File: config.mk
export PLATFORM = asap7
export DESIGN_NAME = uart_rx_flat
export DESIGN_NICKNAME = d
export VERILOG_FILES = /design/src/rtl/uart_pkg.sv /design/src/rtl/uart_rx_if.sv /design/src/rtl/sync_2ff.sv /design/src/rtl/uart_rx.sv /design/src/flat_wrapper.sv
export SDC_FILE = /design/constraint.sdc
export NUM_CORES = 1
export LEC_CHECK = 0
export BUFFER_PORTS_ARGS = -buffer_cell BUFx4_ASAP7_75t_R
export CORE_MARGIN = 0.75
export CORE_UTILIZATION = 54
export CORNER = TC
export DETAILED_ROUTE_END_ITERATION = 8
export HOLD_SLACK_MARGIN = 2.0
export PLACE_DENSITY = 0.77
export SETUP_SLACK_MARGIN = 10.0
export SLEW_MARGIN = 20
export SYNTH_ARGS = -nofsm -noshare
export SYNTH_HDL_FRONTEND = slang
export SYNTH_HIERARCHICAL = 1
export SYNTH_MINIMUM_KEEP_SIZE = 0
export SYNTH_SLANG_ARGS = --single-unit
File: constraint.sdc
# times in ps, capacitances in fF
create_clock -name clk -period 245 [get_ports clk]
set_input_delay 36.75 -clock clk [delete_from_list [all_inputs] [get_ports clk]]
set_output_delay 36.75 -clock clk [all_outputs]
set_load 10 [all_outputs]
File: src/rtl/uart_pkg.sv
`default_nettype none
// ============================================================================
// Module  : uart_pkg
// Brief   : Shared UART state encoding and bit-period helper.
// Revision: 1.0 - initial release
// ============================================================================
package uart_pkg;

    typedef enum logic [2:0] {
        IDLE    = 3'd0,
        START   = 3'd1,
        DATA    = 3'd2,
        STOP    = 3'd3,
        CLEANUP = 3'd4
    } uart_state_t;

    // Master-clock cycles per serial bit (integer division).
    function automatic int unsigned pulse_width(input int unsigned clk_freq,
                                                input int unsigned baud);
        return clk_freq / baud;
    endfunction

endpackage
`default_nettype wire

File: src/rtl/uart_rx_if.sv
`default_nettype none
// ============================================================================
// Module  : uart_rx_if
// Brief   : Received-byte strobe bundle between uart_rx and its consumer.
// Revision: 1.0 - initial release
// ============================================================================
interface uart_rx_if #(
    parameter int NUM_BITS = 8
);
    logic [NUM_BITS-1:0] rx_byte;
    logic                rx_valid;
    logic                frame_error;
    logic                busy;

    modport master (
        output rx_byte,
        output rx_valid,
        output frame_error,
        output busy
    );

    modport slave (
        input rx_byte,
        input rx_valid,
        input frame_error,
        input busy
    );
endinterface
`default_nettype wire

File: src/rtl/sync_2ff.sv
`default_nettype none
// ============================================================================
// Module  : sync_2ff
// Brief   : Two-flop synchronizer with configurable reset value.
// Revision: 1.0 - initial release
// ============================================================================
module sync_2ff #(
    parameter int              WIDTH       = 1,
    parameter logic [WIDTH-1:0] RESET_VALUE = '0
) (
    input  wire logic             clk,
    input  wire logic             reset_n,
    input  wire logic [WIDTH-1:0] i_d,
    output logic      [WIDTH-1:0] o_q
);
    logic [WIDTH-1:0] r_meta;
    logic [WIDTH-1:0] r_sync;

    always_ff @(posedge clk or negedge reset_n) begin
        if (!reset_n) begin
            r_meta <= RESET_VALUE;
            r_sync <= RESET_VALUE;
        end else begin
            r_meta <= i_d;
            r_sync <= r_meta;
        end
    end

    assign o_q = r_sync;
endmodule
`default_nettype wire

File: src/rtl/uart_rx.sv
`default_nettype none
// ============================================================================
// Module  : uart_rx
// Brief   : Oversampling 8N1 UART receiver with mid-bit sampling.
// Revision: 1.0 - initial release
// ============================================================================
module uart_rx
    import uart_pkg::*;
#(
    parameter int NUM_BITS        = 8,
    parameter int BAUD_RATE       = 115200,
    parameter int MASTER_CLK_FREQ = 100_000_000
) (
    input  wire logic clk,
    input  wire logic reset_n,
    input  wire logic rx_serial,
    uart_rx_if.master rx_if
);
    localparam int unsigned c_PULSE_WIDTH      = pulse_width(MASTER_CLK_FREQ, BAUD_RATE);
    localparam int unsigned c_HALF_PULSE_WIDTH = c_PULSE_WIDTH / 2;
    localparam int          c_CNT_W = (c_PULSE_WIDTH > 1) ? $clog2(c_PULSE_WIDTH) : 1;
    localparam int          c_BIT_W = (NUM_BITS > 1) ? $clog2(NUM_BITS) : 1;

    localparam logic [c_CNT_W-1:0] c_FULL_LAST = c_CNT_W'(c_PULSE_WIDTH - 1);
    localparam logic [c_CNT_W-1:0] c_HALF_LAST = c_CNT_W'(c_HALF_PULSE_WIDTH - 1);
    localparam logic [c_BIT_W-1:0] c_BIT_LAST  = c_BIT_W'(NUM_BITS - 1);

    logic                w_rx_s;
    uart_state_t         r_state;
    logic [c_CNT_W-1:0]  r_pulse_count;
    logic [c_BIT_W-1:0]  r_bit_count;
    logic [NUM_BITS-1:0] r_shift;
    logic [NUM_BITS-1:0] r_rx_byte;
    logic                r_rx_valid;
    logic                r_frame_error;

    // Idle-high line, so the synchronizer resets to 1 to avoid a false start.
    sync_2ff #(
        .WIDTH       (1),
        .RESET_VALUE (1'b1)
    ) u_sync (
        .clk     (clk),
        .reset_n (reset_n),
        .i_d     (rx_serial),
        .o_q     (w_rx_s)
    );

    always_ff @(posedge clk or negedge reset_n) begin
        if (!reset_n) begin
            r_state       <= IDLE;
            r_pulse_count <= '0;
            r_bit_count   <= '0;
            r_shift       <= '0;
            r_rx_byte     <= '0;
            r_rx_valid    <= 1'b0;
            r_frame_error <= 1'b0;
        end else begin
            r_rx_valid    <= 1'b0;
            r_frame_error <= 1'b0;
            case (r_state)
                IDLE: begin
                    r_pulse_count <= '0;
                    r_bit_count   <= '0;
                    if (!w_rx_s) r_state <= START;
                end
                START: begin
                    if (r_pulse_count == c_HALF_LAST) begin
                        r_pulse_count <= '0;
                        // Line back high at mid start bit: treat as a glitch.
                        r_state       <= w_rx_s ? IDLE : DATA;
                    end else begin
                        r_pulse_count <= r_pulse_count + 1'b1;
                    end
                end
                DATA: begin
                    if (r_pulse_count == c_FULL_LAST) begin
                        r_pulse_count        <= '0;
                        r_shift[r_bit_count] <= w_rx_s;
                        if (r_bit_count == c_BIT_LAST) begin
                            r_bit_count <= '0;
                            r_state     <= STOP;
                        end else begin
                            r_bit_count <= r_bit_count + 1'b1;
                        end
                    end else begin
                        r_pulse_count <= r_pulse_count + 1'b1;
                    end
                end
                STOP: begin
                    if (r_pulse_count == c_FULL_LAST) begin
                        r_pulse_count <= '0;
                        if (w_rx_s) begin
                            r_rx_byte  <= r_shift;
                            r_rx_valid <= 1'b1;
                        end else begin
                            r_frame_error <= 1'b1;
                        end
                        r_state <= CLEANUP;
                    end else begin
                        r_pulse_count <= r_pulse_count + 1'b1;
                    end
                end
                CLEANUP: begin
                    // Hold here through a break so a low line cannot re-trigger.
                    if (w_rx_s) r_state <= IDLE;
                end
                default: r_state <= IDLE;
            endcase
        end
    end

    assign rx_if.rx_byte     = r_rx_byte;
    assign rx_if.rx_valid    = r_rx_valid;
    assign rx_if.frame_error = r_frame_error;
    assign rx_if.busy        = (r_state != IDLE);
endmodule
`default_nettype wire

File: src/flat_wrapper.sv
// flat-port wrapper written by rule: the top's interface ports become plain ports
module uart_rx_flat import uart_pkg::*;
#(
    parameter int NUM_BITS        = 8,
    parameter int BAUD_RATE       = 115200,
    parameter int MASTER_CLK_FREQ = 100_000_000
)
  (clk, reset_n, rx_serial, rx_if_rx_byte, rx_if_rx_valid, rx_if_frame_error, rx_if_busy);
  uart_rx_if #(.NUM_BITS(NUM_BITS)) rx_if_i ();
  input  wire logic clk;
  input  wire logic reset_n;
  input  wire logic rx_serial;
  output wire logic [$bits(rx_if_i.rx_byte)-1:0] rx_if_rx_byte;
  output wire logic [$bits(rx_if_i.rx_valid)-1:0] rx_if_rx_valid;
  output wire logic [$bits(rx_if_i.frame_error)-1:0] rx_if_frame_error;
  output wire logic [$bits(rx_if_i.busy)-1:0] rx_if_busy;
  assign rx_if_rx_byte = rx_if_i.rx_byte;
  assign rx_if_rx_valid = rx_if_i.rx_valid;
  assign rx_if_frame_error = rx_if_i.frame_error;
  assign rx_if_busy = rx_if_i.busy;
  uart_rx #(.NUM_BITS(NUM_BITS), .BAUD_RATE(BAUD_RATE), .MASTER_CLK_FREQ(MASTER_CLK_FREQ)) u_core (.clk(clk), .reset_n(reset_n), .rx_serial(rx_serial), .rx_if(rx_if_i));
endmodule
==> results.py, run 1 <==
metrics = {
    "outcome": {
        "status": "complete, but fails checks",
        "violations": "setup timing",
    },
    "power": {
        "switchingPower_mw": 0.0674,
        "switching_share_pct": 28.3,
        "p_int_mw": 0.171,
        "pwr-share-clk_pct": 52.8,
        "pwr-share-seq_pct": 42.1,
        "powerDensity_mw_per_mm2": 6250,
        "comb_power_share_pct": 5.1,
        "vdd_drop_max_mv": 3.10,
        "power.leakage_nw": 39.4,
    },
    "run": {
        "drv_cap": 0,
    },
    "cells_and_area": {
        "fillerInstances": 246,
        "final_layout_size_suffix_gt1_share_pct": 41.5,
        "n_antenna_cell": 0,
        "layout_common_cells": "BUFx3, DFFASRHQNx1, TIEHIx1, INVx1, NAND2x1",
        "nets": 301,
        "finalInstanceArea_sq_um": 38.2,
        "layout_commonest_cell": "BUFx3",
        "syn_to_final_growth_pct": 35.7,
    },
    "routing": {
        "wl_per_cell_um": 1.54,
        "dr.pass1.iters": 3,
        "ant_nets": 0,
        "drt_iter0_drc": 13,
        "routed_wl_um": 541,
        "vias": 2126,
        "drc_errors": 0,
        "viasPerCell": 6.06,
    },
    "placement": {
        "post_dp_cell_area_sq_um": 34.8,
        "place_ws_ps": -16.5,
        "gp_congestion": 0.517,
        "dp_hpwl_um": 361,
        "io_buffers": 13,
    },
    "worst_setup_path": {
        "crit_required_ps": 296,
        "start_kind": "flip-flop",
        "crit_path_max_fanout": 5,
        "critPathSlowestCell": "DFFASRHQNx1",
        "critPathBufInv": 2,
        "crit_chain": "INVx1 > OR4x1 > OR5x1 > BUFx3 > OR3x1 > AND2x2",
        "cp_top_family": "simple AND/OR/NAND/NOR gates",
        "cpPeakStageDelay_ps": 75,
        "critical_path_class": "reg2reg",
        "endpoint_kind": "flip-flop",
        "critPathArrivalTime_ps": 311,
    },
    "synth": {
        "synth_top_cell_area_share_pct": 48.5,
        "synthesis.area_sq_um": 28.1,
        "ys_seq_area_share_pct": 48.5,
        "syn_inst": 198,
        "ys_ff_latch": 36,
        "syn_area_per_cell_sq_um": 0.142,
        "yosys_warnings": 34,
        "synth.distinct_cells": 29,
        "yosys.area.top_type": "DFFASRHQNx1",
        "synth_area_leaders": "DFFASRHQNx1, NAND2x1, OAI21x1",
    },
    "timing": {
        "fmax_mhz": 3850,
        "finalSetupViolations": 24,
        "fin_crit_ps": 260,
        "fin_ws_ps": -14.8,
        "drv_slew": 0,
        "timing_hold_violations_final": 0,
        "slew_headroom_pct": 70.8,
        "rsz0062_at_grt": "yes",
        "period_share_pct": 106,
        "worst_pin_slew_ps": 93.5,
        "fin_worst_skew_ps": 4.49,
    },
    "floorplan": {
        "rows": 26,
        "die_y_um": 8.71,
        "die_area_sq_um": 75.9,
        "io_pins": 14,
        "core-area_sq_um": 50.4,
        "initial_core_util_pct": 55.8,
        "die_width_um": 8.71,
    },
    "cts": {
        "cts_max_level": 2,
        "cts_buffers": 5,
        "clockRootBuffer": "BUFx2",
        "cts_tree": "done",
        "clkTransAtPathRegs_ps": 34,
        "insertion_delay_ps": 52,
        "clockBufferDepth": 2,
        "clock-sinks": 36,
    },
    "global_routing": {
        "grt_usage_pct": 8.96,
        "grt_pass1_wl_um": 866,
        "overflow": 0,
        "grt_max_degree": 37,
        "grt_pass1_vias": 1927,
    },
    "min_path": {
        "worstHoldPathType": "in2async",
    },
}
## routing by layer
layer	wire length [um]	vias up	track usage, %
M4	38	13	2.42
M5	10	0	2.59
M6	0	0	0
M1	-	813	-
M7	0	-	0
M3	298	120	19.8
M2	194	1180	18.5
## power groups by stage
stage	Sequential (mW)	Combinational (mW)	Clock (mW)
floorplan	0.104	0.00606	0
global placement	0.104	0.0110	0
detailed placement	0.104	0.0111	0
CTS	0.100	0.0116	0.128
global route	0.100	0.0131	0.133
finish	0.100	0.0122	0.126
## worst reg2reg max path: cells and delay by family (launching register included)
family,cells,stage delay (ps)
buffers and inverters,2,43
DFF,1,75
and+or+nand+nor,4,141
## worst paths after layout
path,from,slack (ps),endpoint,cells after the start
worst max-delay path,u_core/r_pulse_count[4],-15,u_core/r_shift[6],6
worst min-delay path,reset_n,7,u_core/rx_if.rx_byte[6],2
worst max register to register,u_core/r_pulse_count[4],-15,u_core/r_shift[6],6
worst min register to register,u_core/u_sync/r_meta,50,u_core/u_sync/o_q,1
max in group asynchronous,reset_n,179,u_core/u_sync/r_meta,2
min in group clk,rx_serial,21,u_core/u_sync/r_meta,3
## timing repair
action                                 4_1_cts  5_1_grt
hold buffers                                 2        1
resized for setup                           10        7
endpoints found under the hold margin       35        1
setup endpoints to repair                   32       33
pin swaps                                   17       17
cloned                                       1        1
setup buffers                               11        6
## logic make-up (layout without fill, tap and decap cells)
| logic type | after synthesis | count (layout) | share of synthesized area (%) |
|---|---|---|---|
| AO/OA/AOI/OAI | 32 | 32 | 13.1 |
| buffers and inverters | 38 | 104 | 8.30 |
| AND/OR/NAND/NOR | 87 | 88 | 28.0 |
| other | 2 | 36 | 0.311 |
| XOR/XNOR | 3 | 3 | 1.76 |
| flip-flops | 36 | 36 | 48.5 |
## Yosys cell counts
cell type    instances
DFFASRHQNx1         36
INVx1               25
NAND2x1             21
AND2x2              15
OR3x1               15
AND3x1              14
OAI21x1             13
OA21x2              10
NOR2x1               5
OR2x2                5
BUFx3                4
OR4x1                4
OR5x1                4
BUFx2                3
BUFx6f               3
AND5x1               2
AO21x1               2
AOI21x1              2
INVx3                2
OA211x2              2
TIEHIx1              2
XNOR2x2              2
AND3x2               1
AND4x1               1
AO221x1              1
AO22x1               1
INVx4                1
OA31x2               1
XNOR2x1              1
## layout make-up
type                    count  area, sq um  share of cell area, %
inverters                  28         1.37                   3.59
repair buffers             68         6.66                   17.5
well taps                  52         1.52                   3.97
tie cells                  36         1.57                   4.13
clock buffers               8        0.948                   2.48
flip-flops and latches     36         13.6                   35.8
multi-input cells         123         12.4                   32.6
## flip-flops by register name, summed over array words and instances (netlist names)
register,flops
u_core/r_shift,8
u_core/u_sync/r_meta,1
u_core/r_pulse_count,10
u_core/r_state,3
u_core/rx_if.frame_error,1
u_core/rx_if.rx_byte,8
u_core/u_sync/o_q,1
u_core/rx_if.rx_valid,1
u_core/r_bit_count,3
## metrics by stage
step	power (mW)	hold WS, ps	utilization, %	std cells	setup TNS, ps
finish	0.239	6.86	75.7	351	-182
global route	0.246	6.90	75.7	351	-286
CTS	0.240	2.66	73.9	343	-132
detailed placement	0.115	49.3	69.1	321	-237
global placement	0.115	49.2	69.1	321	-149
floorplan	0.110	10.1	-	232	-110
No activity file was read; power rests on OpenSTA's default activity.
==> run 2: changes to the inputs <==
SETUP_SLACK_MARGIN = unset   (was 10.0)
==> run 2 against run 1 <==
  * The run still ends with setup timing unresolved
  * Combinational power about the same
  * Via count increased by 1.4%
  * Utilization rose by 0.64 points
  * Highest routed layer unchanged
  * Largest cell class unchanged
  * Wire length fell by 2.2%
  * Clock power is 23% lower
  * Worst setup slack better by 0.37 ps
  * Cell count is 1.1% higher
  * Critical endpoint is now u_core/r_pulse_count[9]
  * Global-route usage fell by 0.096 points
==> results.py, run 2 (same netlist as run 1, synthesis figures left out) <==
metrics = {
    "timing": {
        "rsz0062_at_grt": "yes",
        "drv_slew": 0,
        "timing_hold_violations_final": 0,
        "period_share_pct": 106,
        "slew_headroom_pct": 72.5,
        "fin_crit_ps": 259,
        "fmax_mhz": 3850,
        "fin_ws_ps": -14.4,
        "fin_worst_skew_ps": 4.93,
        "fin_tns_setup_ps": -193,
        "worst_pin_slew_ps": 88.0,
        "finalSetupViolations": 31,
    },
    "cells_and_area": {
        "nets": 306,
        "register_area_sq_um": 13.6,
        "layout_common_cells": "BUFx3, DFFASRHQNx1, TIEHIx1, INVx1, NAND2x1",
        "layout_commonest_cell": "BUFx3",
        "largest_reg_flops": 10,
        "fin_util_pct": 76.3,
        "n_antenna_cell": 0,
        "finalInstanceArea_sq_um": 38.5,
        "fillerInstances": 257,
        "regMostFlops": "u_core/r_pulse_count",
        "final_layout_size_suffix_gt1_share_pct": 42.9,
        "syn_to_final_growth_pct": 36.9,
        "multiInputGateArea_sq_um": 12.8,
    },
    "placement": {
        "gp_congestion": 0.513,
        "post_dp_cell_area_sq_um": 34.5,
        "dp_hpwl_um": 342,
        "io_buffers": 13,
        "place_ws_ps": -14.9,
    },
    "min_path": {
        "worstHoldPathType": "in2async",
    },
    "floorplan": {
        "core-area_sq_um": 50.4,
        "die_area_sq_um": 75.9,
        "io_pins": 14,
        "initial_core_util_pct": 55.8,
        "rows": 26,
        "die_width_um": 8.71,
        "die_y_um": 8.71,
    },
    "cts": {
        "clkTransAtPathRegs_ps": 32,
        "clockBufferDepth": 2,
        "clockRootBuffer": "BUFx2",
        "insertion_delay_ps": 52,
        "cts_buffers": 5,
        "cts_tree": "done",
        "cts_max_level": 2,
        "clock-sinks": 36,
    },
    "worst_setup_path": {
        "crit_chain": "BUFx3 > INVx4 > OR5x1 > OR4x1 > OAI21x1 > AND3x2",
        "critPathSlowestCell": "DFFASRHQNx1",
        "critPathArrivalTime_ps": 296,
        "start_kind": "flip-flop",
        "critical_path_class": "reg2reg",
        "endpoint_kind": "flip-flop",
        "timing.rr.start": "u_core/r_state[2]",
        "cpPeakStageDelay_ps": 68,
        "cp-startpoint": "u_core/r_state[2]",
        "rrSetupSlack_ps": -14,
        "crit_path_max_fanout": 4,
        "crit_required_ps": 281,
    },
    "global_routing": {
        "overflow": 0,
        "grt_pass1_vias": 1947,
        "grt_max_degree": 37,
        "grt_pass1_wl_um": 872,
        "grt_usage_pct": 8.86,
    },
    "routing": {
        "wl_per_cell_um": 1.49,
        "drt_iter0_drc": 21,
        "routed_wl_um": 529,
        "ant_nets": 0,
        "drc_errors": 0,
        "viasPerCell": 6.07,
        "vias": 2155,
        "dr.pass1.iters": 3,
    },
    "power": {
        "power.leakage_nw": 39.8,
        "powerDensity_mw_per_mm2": 5430,
        "finalPower_mw": 0.209,
        "vdd_drop_max_mv": 2.78,
    },
    "outcome": {
        "status": "complete, but fails checks",
        "violations": "setup timing",
    },
    "run": {
        "drv_cap": 0,
    },
}
run 2: cell types whose count changed in the layout (fill, tap and decap cells not counted), moves of 2 or more:
cell / change
AND3x1: -2
AND3x4: +2
BUFx3: +8
BUFx6f: -4
INVx4: +2
NOR2x1: -2
NOR2x2: +2
run 2: area by class of cell:
cell class                      count  share of cell area, %
Tap cell                           52                   3.94
Timing Repair Buffer               73                   17.9
Sequential cell                    36                   35.5
Multi-Input combinational cell    123                   33.3
Tie cell                           36                   4.09
Inverter                           28                   3.60
Clock buffer                        7                   1.67
run 2: per-layer routing:
metal	up-vias	wire length, um	GRT usage [%]	share of wire, %
M1	822	-	-	-
M2	1221	190	18.5	36
M3	99	294	19.5	56
M4	13	34	2.36	6.4
M5	0	10	2.54	1.9
M6	0	0	0	0
M7	-	0	0	0
run 2: stage by stage:
step                hold WS, ps  std cells
floorplan                  10.1        232
global placement           49.2        318
detailed placement         49.3        318
CTS                        3.16        347
global route               6.91        355
finish                     8.46        355
run 2: final timing paths:
check                                               end  cells past startpoint
worst max-delay path            u_core/r_pulse_count[9]                      6
worst min-delay path            u_core/r_pulse_count[8]                      2
worst max register to register  u_core/r_pulse_count[9]                      6
worst min register to register        u_core/u_sync/o_q                      1
max in group asynchronous             u_core/u_sync/o_q                      2
min in group clk                   u_core/u_sync/r_meta                      3
run 2: repair_timing:
action | in CTS | in global routing
pin swaps | 22 | 19
hold buffers | 2 | 1
setup endpoints to repair | 31 | 34
gates resized for setup | 14 | 5
gates cloned | 2 | 0
setup buffers | 18 | 7
endpoints found under the hold margin | 35 | 1
run 2: power breakdown:
part	switching, mW	total (mW)	internal [mW]	leakage [nW]
logic	0.00925	0.0120	0.00269	33.7
registers	0.000371	0.100	0.100	5.33
clock network	0.0547	0.0965	0.0419	0.716
run 2: worst max-delay path: cells and delay by family, from the launching register on:
family	cells	cell delay (ps)
AND/OR/NAND/NOR	3	126
flip-flops	1	68
buffers and inverters	2	32
AO/OA/AOI/OAI	1	17
